### src/rtl/fertilising_scheduler_if.sv
// Operator/sensor inputs and actuator/status outputs of the fertilising scheduler.
interface fertilising_scheduler_if #(
  parameter int unsigned CNT_W = 8
);
  logic             fertilise_push;
  logic             splinker;
  logic             critical_level;
  logic             empty_tank;
  logic             fertilising;
  logic             cleaning;
  logic             alarm;
  logic             busy;
  logic [CNT_W-1:0] dose_count;

  // Operator / environment side
  modport master (
    output fertilise_push, splinker, critical_level, empty_tank,
    input  fertilising, cleaning, alarm, busy, dose_count
  );

  // Scheduler side
  modport slave (
    input  fertilise_push, splinker, critical_level, empty_tank,
    output fertilising, cleaning, alarm, busy, dose_count
  );
endinterface

### src/rtl/fertilising_scheduler.sv
// Fertilisation cycle sequencer: WAIT for sprinkler, DOSE, CLEAN, with latched ALARM.
module fertilising_scheduler #(
  parameter int unsigned WAIT_TICKS  = 16,
  parameter int unsigned DOSE_TICKS  = 8,
  parameter int unsigned CLEAN_TICKS = 4,
  parameter int unsigned CNT_W       = 8
) (
  input logic                   clock,
  input logic                   reset,
  fertilising_scheduler_if.slave bus
);

  localparam int unsigned MAX_WD    = (WAIT_TICKS > DOSE_TICKS) ? WAIT_TICKS : DOSE_TICKS;
  localparam int unsigned MAX_TICKS = (MAX_WD > CLEAN_TICKS) ? MAX_WD : CLEAN_TICKS;
  localparam int unsigned TW        = (MAX_TICKS > 1) ? $clog2(MAX_TICKS) : 1;

  // Encoding chosen so each output is a single state flop:
  // bit0 = busy, bit1 = valve, bit2 = pump, bit3 = alarm.
  typedef enum logic [3:0] {
    IDLE  = 4'b0000,
    WAIT  = 4'b0001,
    DOSE  = 4'b0011,
    CLEAN = 4'b0101,
    ALARM = 4'b1000
  } state_t;

  state_t           state;
  logic [TW-1:0]    timer;
  logic [CNT_W-1:0] count;
  logic             push_q;
  logic             primed;
  logic             alarm_pending;
  logic             push_rise;

  // Operator request edge; suppressed on the first cycle out of reset so a held button is ignored.
  assign push_rise = bus.fertilise_push & ~push_q & primed;

  // Sequencer: state, shared down-counter, pending-alarm flag and dose counter.
  always_ff @(posedge clock or posedge reset) begin
    if (reset) begin
      state         <= IDLE;
      timer         <= '0;
      count         <= '0;
      push_q        <= 1'b0;
      primed        <= 1'b0;
      alarm_pending <= 1'b0;
    end else begin
      push_q <= bus.fertilise_push;
      primed <= 1'b1;
      case (state)
        IDLE: begin
          if (push_rise) begin
            if (bus.critical_level) begin
              state <= ALARM;
            end else begin
              state <= WAIT;
              timer <= TW'(WAIT_TICKS - 1);
            end
          end
        end
        WAIT: begin
          if (bus.critical_level) begin
            state <= ALARM;
          end else if (bus.splinker) begin
            state <= DOSE;
            timer <= TW'(DOSE_TICKS - 1);
          end else if (timer == '0) begin
            state <= ALARM;
          end else begin
            timer <= timer - 1'b1;
          end
        end
        DOSE: begin
          if (bus.critical_level) begin
            state <= CLEAN;
            timer <= TW'(CLEAN_TICKS - 1);
          end else if (!bus.splinker) begin
            state         <= CLEAN;
            timer         <= TW'(CLEAN_TICKS - 1);
            alarm_pending <= 1'b1;
          end else if (timer == '0) begin
            state <= CLEAN;
            timer <= TW'(CLEAN_TICKS - 1);
            if (count != '1) count <= count + 1'b1;
          end else begin
            timer <= timer - 1'b1;
          end
        end
        CLEAN: begin
          if (timer == '0 || bus.empty_tank) begin
            state         <= alarm_pending ? ALARM : IDLE;
            alarm_pending <= 1'b0;
          end else begin
            timer <= timer - 1'b1;
          end
        end
        ALARM: begin
          if (push_rise && !bus.critical_level) state <= IDLE;
        end
        default: state <= IDLE;
      endcase
    end
  end

  // Outputs straight from state flops; pump additionally gated by an empty tank.
  assign bus.busy        = state[0];
  assign bus.fertilising = state[1];
  assign bus.cleaning    = state[2] & ~bus.empty_tank;
  assign bus.alarm       = state[3];
  assign bus.dose_count  = count;

endmodule

### src/flat_wrapper.sv
// flat-port wrapper written by rule: the top's interface ports become plain ports
module fertilising_scheduler_flat 
#(
  parameter int unsigned WAIT_TICKS  = 16,
  parameter int unsigned DOSE_TICKS  = 8,
  parameter int unsigned CLEAN_TICKS = 4,
  parameter int unsigned CNT_W       = 8
)
  (clock, reset, bus_fertilise_push, bus_splinker, bus_critical_level, bus_empty_tank, bus_fertilising, bus_cleaning, bus_alarm, bus_busy, bus_dose_count);
  fertilising_scheduler_if #(.CNT_W(CNT_W)) bus_i ();
  input logic clock;
  input logic reset;
  input wire logic [$bits(bus_i.fertilise_push)-1:0] bus_fertilise_push;
  input wire logic [$bits(bus_i.splinker)-1:0] bus_splinker;
  input wire logic [$bits(bus_i.critical_level)-1:0] bus_critical_level;
  input wire logic [$bits(bus_i.empty_tank)-1:0] bus_empty_tank;
  output wire logic [$bits(bus_i.fertilising)-1:0] bus_fertilising;
  output wire logic [$bits(bus_i.cleaning)-1:0] bus_cleaning;
  output wire logic [$bits(bus_i.alarm)-1:0] bus_alarm;
  output wire logic [$bits(bus_i.busy)-1:0] bus_busy;
  output wire logic [$bits(bus_i.dose_count)-1:0] bus_dose_count;
  assign bus_i.fertilise_push = bus_fertilise_push;
  assign bus_i.splinker = bus_splinker;
  assign bus_i.critical_level = bus_critical_level;
  assign bus_i.empty_tank = bus_empty_tank;
  assign bus_fertilising = bus_i.fertilising;
  assign bus_cleaning = bus_i.cleaning;
  assign bus_alarm = bus_i.alarm;
  assign bus_busy = bus_i.busy;
  assign bus_dose_count = bus_i.dose_count;
  fertilising_scheduler #(.WAIT_TICKS(WAIT_TICKS), .DOSE_TICKS(DOSE_TICKS), .CLEAN_TICKS(CLEAN_TICKS), .CNT_W(CNT_W)) u_core (.clock(clock), .reset(reset), .bus(bus_i));
endmodule
### config.mk
export PLATFORM = asap7
export DESIGN_NAME = fertilising_scheduler_flat
export DESIGN_NICKNAME = d
export VERILOG_FILES = /design/src/rtl/fertilising_scheduler_if.sv /design/src/rtl/fertilising_scheduler.sv /design/src/flat_wrapper.sv
export SDC_FILE = /design/constraint.sdc
export NUM_CORES = 1
export LEC_CHECK = 0
export BUFFER_PORTS_ARGS = -buffer_cell BUFx2_ASAP7_75t_R
export CAP_MARGIN = 20
export CELL_PAD_IN_SITES_DETAIL_PLACEMENT = 1
export CELL_PAD_IN_SITES_GLOBAL_PLACEMENT = 1
export CORE_MARGIN = 1
export CORE_UTILIZATION = 48
export CORNER = BC
export DETAILED_ROUTE_END_ITERATION = 10
export PLACE_DENSITY = 0.89
export SLEW_MARGIN = 0
export SYNTH_ARGS = -nofsm -noshare
export SYNTH_HDL_FRONTEND = slang
export SYNTH_SLANG_ARGS = --single-unit
### constraint.sdc
# times in ps, capacitances in fF
create_clock -name clock -period 665 [get_ports clock]
set_clock_uncertainty 20 [all_clocks]
set_input_delay 33.25 -clock clock [delete_from_list [all_inputs] [get_ports clock]]
set_output_delay 33.25 -clock clock [all_outputs]
set_load 1 [all_outputs]
==> qor.json, run 1 <==
{
  "worst-endpoint-required_ps": 668,
  "antenna_cells_inserted": 0,
  "cap_violations": 0,
  "floorplan.initialDensity_pct": 49.9,
  "timing.fmax_ghz": 4.11,
  "leakage_nw": 10.5,
  "crit_fanout": 5,
  "syn-mean-instance-area_um2": 0.136,
  "tns_ps": 0,
  "dr.pass1.iters": 3,
  "fin_worst_hold_slack_ps": -0.211,
  "port_buffers": 17,
  "grt_start_max_net_pins": 20,
  "timing.critical_path.from": "u_core.timer[0]",
  "combinationalPowerShare_pct": 41.7,
  "htree_num_levels": 1,
  "vdd_drop_max_v": 0.00400,
  "io_pins": 18,
  "crit_path_top_delay_cell": "DFFASRHQNx1",
  "worstPathArrival_ps": 247,
  "worst_slew_pin_slew_ps": 121,
  "finalWorstPathRequiredPeriod_ps": 243,
  "power_density_nw_per_um2": 6490,
  "final-seq-area_um2": 7.20,
  "synthesis.yosys.warnings": 1,
  "synth-seq-cells": 19,
  "utilization_pct": 61.0,
  "floorplan.die.height_um": 7.86,
  "endpoint_kind": "flip-flop",
  "power.internal_mw": 0.0771,
  "setup_viol": 0,
  "maxSlewViolCount": 0,
  "grt_first_pass_wirelength_um": 549,
  "worst_path_most_repeated_cell": "NAND2x2",
  "route.detailed.wl_per_inst_um": 1.64,
  "fp.dieW_um": 7.86,
  "instances_no_fill": 204,
  "critPathLaunchType": "flip-flop",
  "net_switching_power_mw": 0.0539,
  "place_hpwl_um": 265,
  "hold_class": "input port to asynchronous set/reset pin",
  "gp_routability_congestion": 0.539,
  "r2r-start": "u_core.timer[0]",
  "critical_path.n_buffers_inverters": 0,
  "timing.final.hold_violations": 1,
  "failed_checks": "hold timing",
  "area_enclosed_by_the_die_boundary_um2": 61.8,
  "finalNetCount": 169,
  "critical_path.cell_chain": "AND3x4, NAND2x2, OA211x2, OR4x1, NAND2x2, OA21x2",
  "p_sw_share_pct": 41.1,
  "power.share.sequential_pct": 41.2,
  "route.antenna.remaining_nets": 0,
  "placed_cells_incl_taps": 196,
  "floorplan.core_area_um2": 33.1,
  "worst_path_largest_cell_delay_ps": 61,
  "gr-total-overflow": 0,
  "cts_tree": "built",
  "rsz0062_at_grt": "no",
  "numCtsBuffers": 3,
  "ctsLongestPathBuffers": 2,
  "first_global_vias": 1197,
  "overall_power_mw": 0.131,
  "global_route_usage_over_all_layers_pct": 7.31,
  "synth_cell_types": 30,
  "clock_sinks": 19,
  "max_transition_margin_pct": 62.3,
  "dr_vias": 1214,
  "critPathTopFamily": "simple AND/OR/NAND/NOR gates",
  "number_of_rows_in_the_core_area": 21,
  "cts_clk_pin_slew_worst_paths_ps": 28,
  "post_synth_inst_count": 121,
  "route.detailed.drc": 0,
  "layout-drive-gt1-share_pct": 29.0,
  "cts.root.buffer_cell": "BUFx2",
  "fill_cells": 265,
  "drt_first_iter_violations": 26,
  "timing.final.crit_share_pct": 36.6,
  "critPathKind": "flip-flop to flip-flop",
  "area_grow_syn2layout_pct": 22.2,
  "ys_seq_area_share_pct": 43.6,
  "synth.cell_area_um2": 16.5,
  "multi_input_gate_area_um2": 7.96,
  "part_of_the_total_power_dissipated_in_the_clock_network_pct": 17.2,
  "totalWireLength_um": 335,
  "insertion_delay_to_the_later_sink_of_the_worst_skew_pair_ps": 36,
  "route.detailed.vias_per_inst": 5.95,
  "status": "finished, violations left"
}
[routing by layer]
layer  track usage (%)  vias to the layer above  routed length, um
M3                15.9                       55                177
M6                   0                        0                  0
M2                15.2                      675                120
M4                2.22                       16                 24
M1                   -                      468                  -
M5                2.31                        0                 12
M7                   0                        -                  0
[registers in the layout (all words and copies together), names as in the netlist]
register               cells
u_core.bus.dose_count      8
u_core.state               4
u_core.timer               4
u_core.alarm_pending       1
u_core.primed              1
u_core.push_q              1
[power groups by stage]
stage,combinational (mW),clock (mW),sequential (mW)
floorplan,0.0481,0,0.0519
global placement,0.0528,0,0.0550
detailed placement,0.0536,0,0.0552
CTS,0.0544,0.0228,0.0541
global route,0.0571,0.0240,0.0544
finish,0.0545,0.0225,0.0539
[worst reg2reg max path: stages, from the launching register on]
cell and delay (ps):
DFFASRHQNx1 61, AND3x4 28, NAND2x2 10, OA211x2 32, OR4x1 41, NAND2x2 20
OA21x2 20
[timing repair]
action                                 in CTS  in global routing
hold buffers                                4                  0
endpoints found under the hold margin       3                  0
setup buffers                               0                  0
gates resized for setup                     0                  0
[final cells by class]
type                    count  share of cell area (%)
tie cells                  20                    4.34
well taps                  42                    6.07
flip-flops and latches     19                    35.7
inverters                  24                    5.28
clock inverters             1                   0.434
multi-input cells          74                    39.5
clock buffers               3                    1.08
repair buffers             21                    7.59
[synth_stat cells (all sizes together)]
master	number	area share, %
OA21	3	1.9
NAND2	8	4.9
AND3	6	3.9
AO21	8	4.2
OR3	5	2.7
XOR2	1	0.97
INV	24	6.4
XNOR2	4	4.1
OR2	2	1.1
BUF	3	1.4
NOR3	1	0.97
AOI21	3	2.1
OR5	2	1.4
OAI21	3	2.1
DFFASRHQN	19	44
AO32	4	2.8
AO221	1	0.88
OA22	1	0.88
TIEHI	1	0.27
AND4	4	2.5
OA211	3	2.1
OR4	5	3.1
NOR2	4	2.1
AND2	6	3.5
[final timing paths]
kind	depth (start not counted)	to	slack, ps
min in group clock	3	u_core.alarm_pending	2
setup / recovery	6	u_core.timer[3]	422
hold / removal	2	u_core.bus.dose_count[2]	-0.2
setup reg to reg	6	u_core.timer[3]	422
hold reg to reg	1	u_core.bus.dose_count[7]	24
max in group asynchronous	2	u_core.state[3]	601
[cell families (layout without fill, tap and decap cells)]
family                 after synthesis  count (layout)  synth area share, %
AO/OA/AOI/OAI                       26              26                 17.0
XOR/XNOR                             5               5                 5.04
buffers and inverters               27              49                 7.86
flip-flops                          19              19                 43.6
other                                1              20                0.265
AND/OR/NAND/NOR                     43              43                 26.1
[cell usage in the layout (no fill, tap or decap), drive strengths merged, types with 5 or more instances in the layout]
master      n
NAND2       8
INV        25
OR4         5
AO21        8
TIEHI      20
DFFASRHQN  19
OR3         5
BUF        24
AND2        6
AND3        6
[per-stage QoR]
step | cell area (um2) | worst slack [ps]
final | 20.2 | 422
after detailed placement | 19.6 | 428
after global placement | 19.6 | 433
after global routing | 20.2 | 417
after floorplan | 17.3 | 438
after CTS | 20.2 | 423
Note: power is estimated with default switching activity, not from simulation.
==> run 2, diff against run 1 <==
--- a/config.mk
+++ b/config.mk
@@ -5,15 +5,16 @@
 export SDC_FILE = /design/constraint.sdc
 export NUM_CORES = 1
 export LEC_CHECK = 0
+export ABC_AREA = 1
 export BUFFER_PORTS_ARGS = -buffer_cell BUFx2_ASAP7_75t_R
 export CAP_MARGIN = 20
 export CELL_PAD_IN_SITES_DETAIL_PLACEMENT = 1
 export CELL_PAD_IN_SITES_GLOBAL_PLACEMENT = 1
 export CORE_MARGIN = 1
-export CORE_UTILIZATION = 48
+export CORE_UTILIZATION = 42
 export CORNER = BC
 export DETAILED_ROUTE_END_ITERATION = 10
-export PLACE_DENSITY = 0.89
+export PLACE_DENSITY = 0.83
 export SLEW_MARGIN = 0
 export SYNTH_ARGS = -nofsm -noshare
 export SYNTH_HDL_FRONTEND = slang
==> constraint.sdc (replaced) <==
# times in ps, capacitances in fF
create_clock -name clock -period 210 [get_ports clock]
set_clock_uncertainty 20 [all_clocks]
set_input_delay 10.5 -clock clock [delete_from_list [all_inputs] [get_ports clock]]
set_output_delay 10.5 -clock clock [all_outputs]
set_load 1 [all_outputs]
==> run 2 against run 1 <==
The run still ends with hold timing unresolved. Critical path type unchanged. Non-clock buffer count up 33. First-iteration DRC count down 100%. Largest cell class unchanged. Critical endpoint is now u_core.timer[2]. Critical path depth up 4. Maximum frequency up 16%. Core utilization down 1.8 points. Sequential share of layout area down 10 points. Setup slack worse by 420 ps. Wire length up 45%.
==> qor.json, run 2 <==
{
  "floorplan.initialDensity_pct": 44.4,
  "place_hpwl_um": 361,
  "yosysMostFrequentCell": "INVx1",
  "synth.cell_area_um2": 21.0,
  "final_design_area_no_fill_um2": 28.1,
  "dr_vias": 1621,
  "setup_viol": 0,
  "first_global_vias": 1671,
  "global_route_usage_over_all_layers_pct": 7.53,
  "crit_fanout": 5,
  "fill_cells": 374,
  "instances_no_fill": 292,
  "maxSlewViolCount": 0,
  "route.detailed.wl_per_inst_um": 1.66,
  "worstPathArrival_ps": 211,
  "max_transition_margin_pct": 63.1,
  "post-synth-top-area-fraction_pct": 34.3,
  "critPathLaunchType": "flip-flop",
  "synthDominantAreaCellType": "DFFASRHQNx1",
  "synth-seq-cells": 19,
  "fp.dieW_um": 9.08,
  "power_density_nw_per_um2": 26900,
  "worst_slew_pin_slew_ps": 118,
  "timing.final.hold_violations": 1,
  "gp_routability_congestion": 0.507,
  "most-common-layout-cells": "BUFx2 (33), INVx1 (27), NAND2x1 (25), BUFx3 (24)",
  "postSynth.asyncResetShare_pct": 100,
  "timing.fmax_ghz": 4.78,
  "io_pins": 18,
  "layout-drive-gt1-share_pct": 38.4,
  "cts_clk_pin_slew_worst_paths_ps": 29,
  "endpoint_kind": "flip-flop",
  "finalWorstPathRequiredPeriod_ps": 209,
  "route.detailed.drc": 0,
  "utilization_pct": 59.2,
  "floorplan.die.height_um": 9.08,
  "worstHoldStart": "bus_critical_level",
  "port_buffers": 17,
  "antenna_cells_inserted": 0,
  "vdd_drop_max_v": 0.00549,
  "numCtsBuffers": 3,
  "ctsLongestPathBuffers": 2,
  "timing.critical_path.from": "u_core.state[0]",
  "area_grow_syn2layout_pct": 33.4,
  "route.detailed.vias_per_inst": 5.55,
  "synthesis.yosys.warnings": 1,
  "hold_class": "input port to flip-flop",
  "area_enclosed_by_the_die_boundary_um2": 82.4,
  "htree_num_levels": 1,
  "tns_ps": 0,
  "fin_worst_hold_slack_ps": -0.0649,
  "r2r-start": "u_core.state[0]",
  "totalWireLength_um": 486,
  "rsz0062_at_grt": "yes",
  "gr-total-overflow": 0,
  "insertion_delay_to_the_later_sink_of_the_worst_skew_pair_ps": 36,
  "cts_tree": "built",
  "grt_first_pass_wirelength_um": 764,
  "cts.root.buffer_cell": "BUFx2",
  "yosys_most_used_dff": "DFFASRHQNx1",
  "floorplan.core_area_um2": 47.4,
  "placed_cells_incl_taps": 267,
  "timing.final.crit_share_pct": 99.7,
  "finalNetCount": 249,
  "failed_checks": "hold timing",
  "syn-mean-instance-area_um2": 0.127,
  "timing.final.ws_setup_ps": 0.665,
  "clock_sinks": 19,
  "detailedPlace.worstSlack_ps": 2.55,
  "max_ffs_per_register": 8,
  "leakage_nw": 16.5,
  "route.antenna.remaining_nets": 0,
  "post_synth_inst_count": 166,
  "status": "finished, violations left",
  "layout_commonest_cell": "BUFx2",
  "overall_power_mw": 0.754,
  "grt_start_max_net_pins": 20,
  "number_of_rows_in_the_core_area": 25,
  "synth_top_cells_by_count": "INVx1 (28), NAND2x1 (27), OAI21x1 (20)",
  "synth_top_cells_by_area": "DFFASRHQNx1 (34%), NAND2x1 (11%), OAI21x1 (11%)",
  "place_area_um2": 25.8,
  "synth_cell_types": 24,
  "dr.pass1.iters": 1,
  "drt_first_iter_violations": 0,
  "worst-endpoint-required_ps": 211,
  "ys_seq_area_share_pct": 34.3,
  "cap_violations": 0,
  "critPathKind": "flip-flop to flip-flop"
}
-- run 2: changes by cell type in the layout (fill, tap and decap cells not counted), moves of 6 or more --
| cell | previous run | this run |
|---|---|---|
| BUFx2 | 24 | 33 |
| BUFx3 | 0 | 24 |
| NAND2x1 | 6 | 25 |
| NOR2x1 | 4 | 17 |
| OAI21x1 | 3 | 20 |
| XOR2x2 | 1 | 7 |
-- run 2: cells by family (layout without fill, tap and decap cells) --
group | after synthesis | in the layout | synth area share (%)
AND/OR/NAND/NOR | 71 | 71 | 33.2
buffers and inverters | 36 | 93 | 8.67
AO/OA/AOI/OAI | 31 | 31 | 17.5
flip-flops | 19 | 19 | 34.3
XOR/XNOR | 8 | 8 | 6.17
other | 1 | 20 | 0.208
-- run 2: routing by layer --
| layer | track usage, % | vias up | wire length [um] |
|---|---|---|---|
| M7 | 0 | - | 0 |
| M6 | 0 | 0 | 0 |
| M5 | 1.84 | 0 | 11 |
| M4 | 1.55 | 14 | 21 |
| M3 | 17.8 | 45 | 271 |
| M2 | 14.8 | 925 | 182 |
| M1 | - | 637 | - |
-- run 2: where the power goes --
part           internal, mW  switching [mW]
combinational         0.202           0.281
clock                0.0516          0.0468
sequential            0.148          0.0234
total                 0.402           0.352
-- run 2: timing repair --
item                                    in CTS  in global routing
endpoints found under the setup margin       4                  8
endpoints found under the hold margin       24                  0
gates resized for setup                      0                  4
gates cloned                                 0                  0
pin swaps                                    1                  6
setup buffers                                3                  5
hold buffers                                13                  0
-- run 2: final cells by class --
cell class / count / area (um2) / share of cell area [%]
tap: 50 / 1.46 / 5.20
multi-input combinational: 110 / 12.1 / 43.1
timing repair buffer: 54 / 4.29 / 15.3
tie: 20 / 0.875 / 3.12
clock buffer: 4 / 0.452 / 1.61
inverter: 35 / 1.69 / 6.03
sequential: 19 / 7.20 / 25.7
-- run 2: worst paths after layout --
check / depth (start not counted) / end / slack (ps)
worst max-delay path: 10 / u_core.timer[2] / 0.7
worst max register to register: 10 / u_core.timer[2] / 0.7
worst min register to register: 1 / u_core.bus.dose_count[7] / 18
max in group asynchronous: 4 / u_core.timer[1] / 144
worst min-delay path: 5 / u_core.state[3] / -0.06
min in group asynchronous: 4 / u_core.push_q / 4
-- run 2: critical path, cell delays in order, from the launching register on --
cell and delay [ps]:
DFFASRHQNx1 47, BUFx3 20, INVx4 7, NAND2x2 12, NOR2x2 15, NOR2x2 14, NAND2x2 11, NAND2x2 14
INVx3 9, NAND2x2 12, OAI21x1 12
==> run 3, diff against run 2 <==
--- a/config.mk
+++ b/config.mk
@@ -11,10 +11,10 @@
 export CELL_PAD_IN_SITES_DETAIL_PLACEMENT = 1
 export CELL_PAD_IN_SITES_GLOBAL_PLACEMENT = 1
 export CORE_MARGIN = 1
-export CORE_UTILIZATION = 42
+export CORE_UTILIZATION = 50
 export CORNER = BC
 export DETAILED_ROUTE_END_ITERATION = 10
-export PLACE_DENSITY = 0.83
+export PLACE_DENSITY = 0.91
 export SLEW_MARGIN = 0
 export SYNTH_ARGS = -nofsm -noshare
 export SYNTH_HDL_FRONTEND = slang
==> constraint.sdc (replaced) <==
# times in ps, capacitances in fF
create_clock -name clock -period 250 [get_ports clock]
set_clock_uncertainty 20 [all_clocks]
set_input_delay 12.5 -clock clock [delete_from_list [all_inputs] [get_ports clock]]
set_output_delay 12.5 -clock clock [all_outputs]
set_load 1 [all_outputs]
==> run 3 against run 2 <==
The flow now finishes without violations. Sequential power is 14% lower. Die area is 13% lower. Wire length is 15% lower. First-iteration DRC count is 15 higher. Worst hold slack better by 4.0 ps. Non-clock buffer count is 23 lower. Final cell count is 9.2% lower. Total power is 26% lower. Cell area is 8.6% lower. Sequential share of layout area is 2.4 points higher. Largest power group unchanged.
==> qor.json, run 3 (synthesis gave the netlist of run 2 again) <==
{
  "status": "finished clean",
  "gr-total-overflow": 0,
  "antenna_cells_inserted": 0,
  "whs_path_depth": 7,
  "setup_viol": 0,
  "critPathLaunchType": "flip-flop",
  "crit_fanout": 7,
  "worst_slew_pin_slew_ps": 117,
  "reg2reg_setup_slack_ps": 20,
  "cap_violations": 0,
  "timing.final.crit_share_pct": 92.1,
  "rsz0062_at_grt": "no",
  "critPathKind": "flip-flop to flip-flop",
  "timing.rr.end": "u_core.bus.dose_count[3]",
  "final_design_area_no_fill_um2": 25.6,
  "most-common-layout-cells": "BUFx2 (33), INVx1 (28), NAND2x1 (27), OAI21x1 (20), TIEHIx1 (20)",
  "placed_cells_incl_taps": 249,
  "floorplan.die.height_um": 8.48,
  "floorplan.initialDensity_pct": 52.7,
  "grt_start_max_net_pins": 20,
  "layout-drive-gt1-share_pct": 30.1,
  "routed-wl-m3_um": 234,
  "worst_path_largest_cell_delay_ps": 55,
  "worst_path_most_repeated_cell": "NAND2x1",
  "place_hpwl_um": 330,
  "fin_worst_hold_slack_ps": 3.92,
  "number_of_rows_in_the_core_area": 23,
  "dr.pass1.iters": 2,
  "max_transition_margin_pct": 63.5,
  "first_global_vias": 1520,
  "power_density_nw_per_um2": 21800,
  "max_ffs_per_register": 8,
  "gp_routability_congestion": 0.496,
  "route.detailed.drc": 0,
  "place_area_um2": 24.5,
  "fill_cells": 329,
  "numCtsBuffers": 3,
  "instances_no_fill": 265,
  "vdd_drop_max_v": 0.00628,
  "fp.dieW_um": 8.48,
  "htree_num_levels": 1,
  "cts.root.buffer_cell": "BUFx2",
  "critical_path.cell_chain": "AND2x2, NAND2x1, NOR2x2, NAND2x2, AO21x1, NAND2x1, NAND2x1",
  "floorplan.core_area_um2": 39.9,
  "r2r-start": "u_core.state[3]",
  "endpoint_kind": "flip-flop",
  "io_pins": 18,
  "timing.final.hold_violations": 0,
  "global_route_usage_over_all_layers_pct": 7.83,
  "worstHoldStart": "bus_empty_tank",
  "cts_tree": "built",
  "tns_ps": 0,
  "maxSlewViolCount": 0,
  "worst-endpoint-required_ps": 252,
  "dr_vias": 1480,
  "finalNetCount": 226,
  "layout_commonest_cell": "BUFx2",
  "highest-signal-layer": "M5",
  "detailroute.wirelength.m4_um": 20,
  "area_grow_syn2layout_pct": 21.9,
  "route.antenna.remaining_nets": 0,
  "route.detailed.wl_per_inst_um": 1.57,
  "ctsLongestPathBuffers": 2,
  "drt_first_iter_violations": 15,
  "timing.fmax_ghz": 4.34,
  "hold_class": "input port to flip-flop",
  "crit_path_top_delay_cell": "DFFASRHQNx1",
  "ff2ff_path_depth": 7,
  "route.detailed.vias_per_inst": 5.58,
  "routed_length_on_m2_um": 146,
  "port_buffers": 17,
  "area_enclosed_by_the_die_boundary_um2": 72.0,
  "leakage_nw": 13.6,
  "ctsResizeCount": 0,
  "cts_clk_pin_slew_worst_paths_ps": 24,
  "worstHoldEndpoint": "u_core.state[2]",
  "finalWorstPathRequiredPeriod_ps": 230,
  "grt_first_pass_wirelength_um": 684,
  "clock_sinks": 19,
  "worstPathArrival_ps": 233,
  "totalWireLength_um": 415,
  "insertion_delay_to_the_later_sink_of_the_worst_skew_pair_ps": 35
}
run 3: power breakdown:
| part | internal (mW) | total (mW) | leakage (nW) | switching, mW |
|---|---|---|---|---|
| registers | 0.125 | 0.148 | 2.11 | 0.0233 |
| clock network | 0.0214 | 0.0579 | 0.174 | 0.0365 |
| logic | 0.133 | 0.352 | 11.3 | 0.219 |
run 3: critical path, delay by kind of cell (launching register included):
family	cells	cell delay (ps)
AO/OA/AOI/OAI	1	40
flip-flops	1	55
AND/OR/NAND/NOR	6	101
run 3: layout make-up:
class / instances / area (um2) / share of cell area, %
Clock buffer: 4 / 0.292 / 1.14
Inverter: 35 / 1.68 / 6.54
Multi-Input combinational cell: 110 / 12.0 / 46.6
Sequential cell: 19 / 7.20 / 28.1
Tap cell: 46 / 1.34 / 5.23
Tie cell: 20 / 0.875 / 3.41
Timing Repair Buffer: 31 / 2.29 / 8.93
run 3: what timing repair did:
action,CTS,global route
hold buffers,12,0
setup buffers,0,0
endpoints found under the setup margin,0,0
endpoints found under the hold margin,24,0
run 3: worst max path at each step:
stage	slack [ps]	end	start	depth (start not counted)
after floorplan	43	u_core.bus.dose_count[2]	u_core.state[0]	8
after global placement	29	u_core.bus.dose_count[1]	u_core.state[3]	7
after detailed placement	24	u_core.bus.dose_count[1]	u_core.state[3]	7
after CTS	20	u_core.bus.dose_count[3]	u_core.state[3]	7
after global routing	13	u_core.bus.dose_count[3]	u_core.state[3]	7
final	20	u_core.bus.dose_count[3]	u_core.state[3]	7
run 3: metrics by stage:
step / setup slack, ps / total power, mW / utilization (%)
finish: 19.8 / 0.558 / 64.2
global route: 13.0 / 0.578 / 64.2
CTS: 19.9 / 0.559 / 64.2
detailed placement: 23.7 / 0.496 / 61.3
global placement: 28.9 / 0.486 / 61.3
floorplan: 43.2 / 0.451 / -
run 3: layer usage:
layer	vias up	track usage [%]
M6	0	0
M3	50	18.3
M1	591	-
M4	13	1.73
M5	0	2.94
M7	-	0
M2	826	14.7
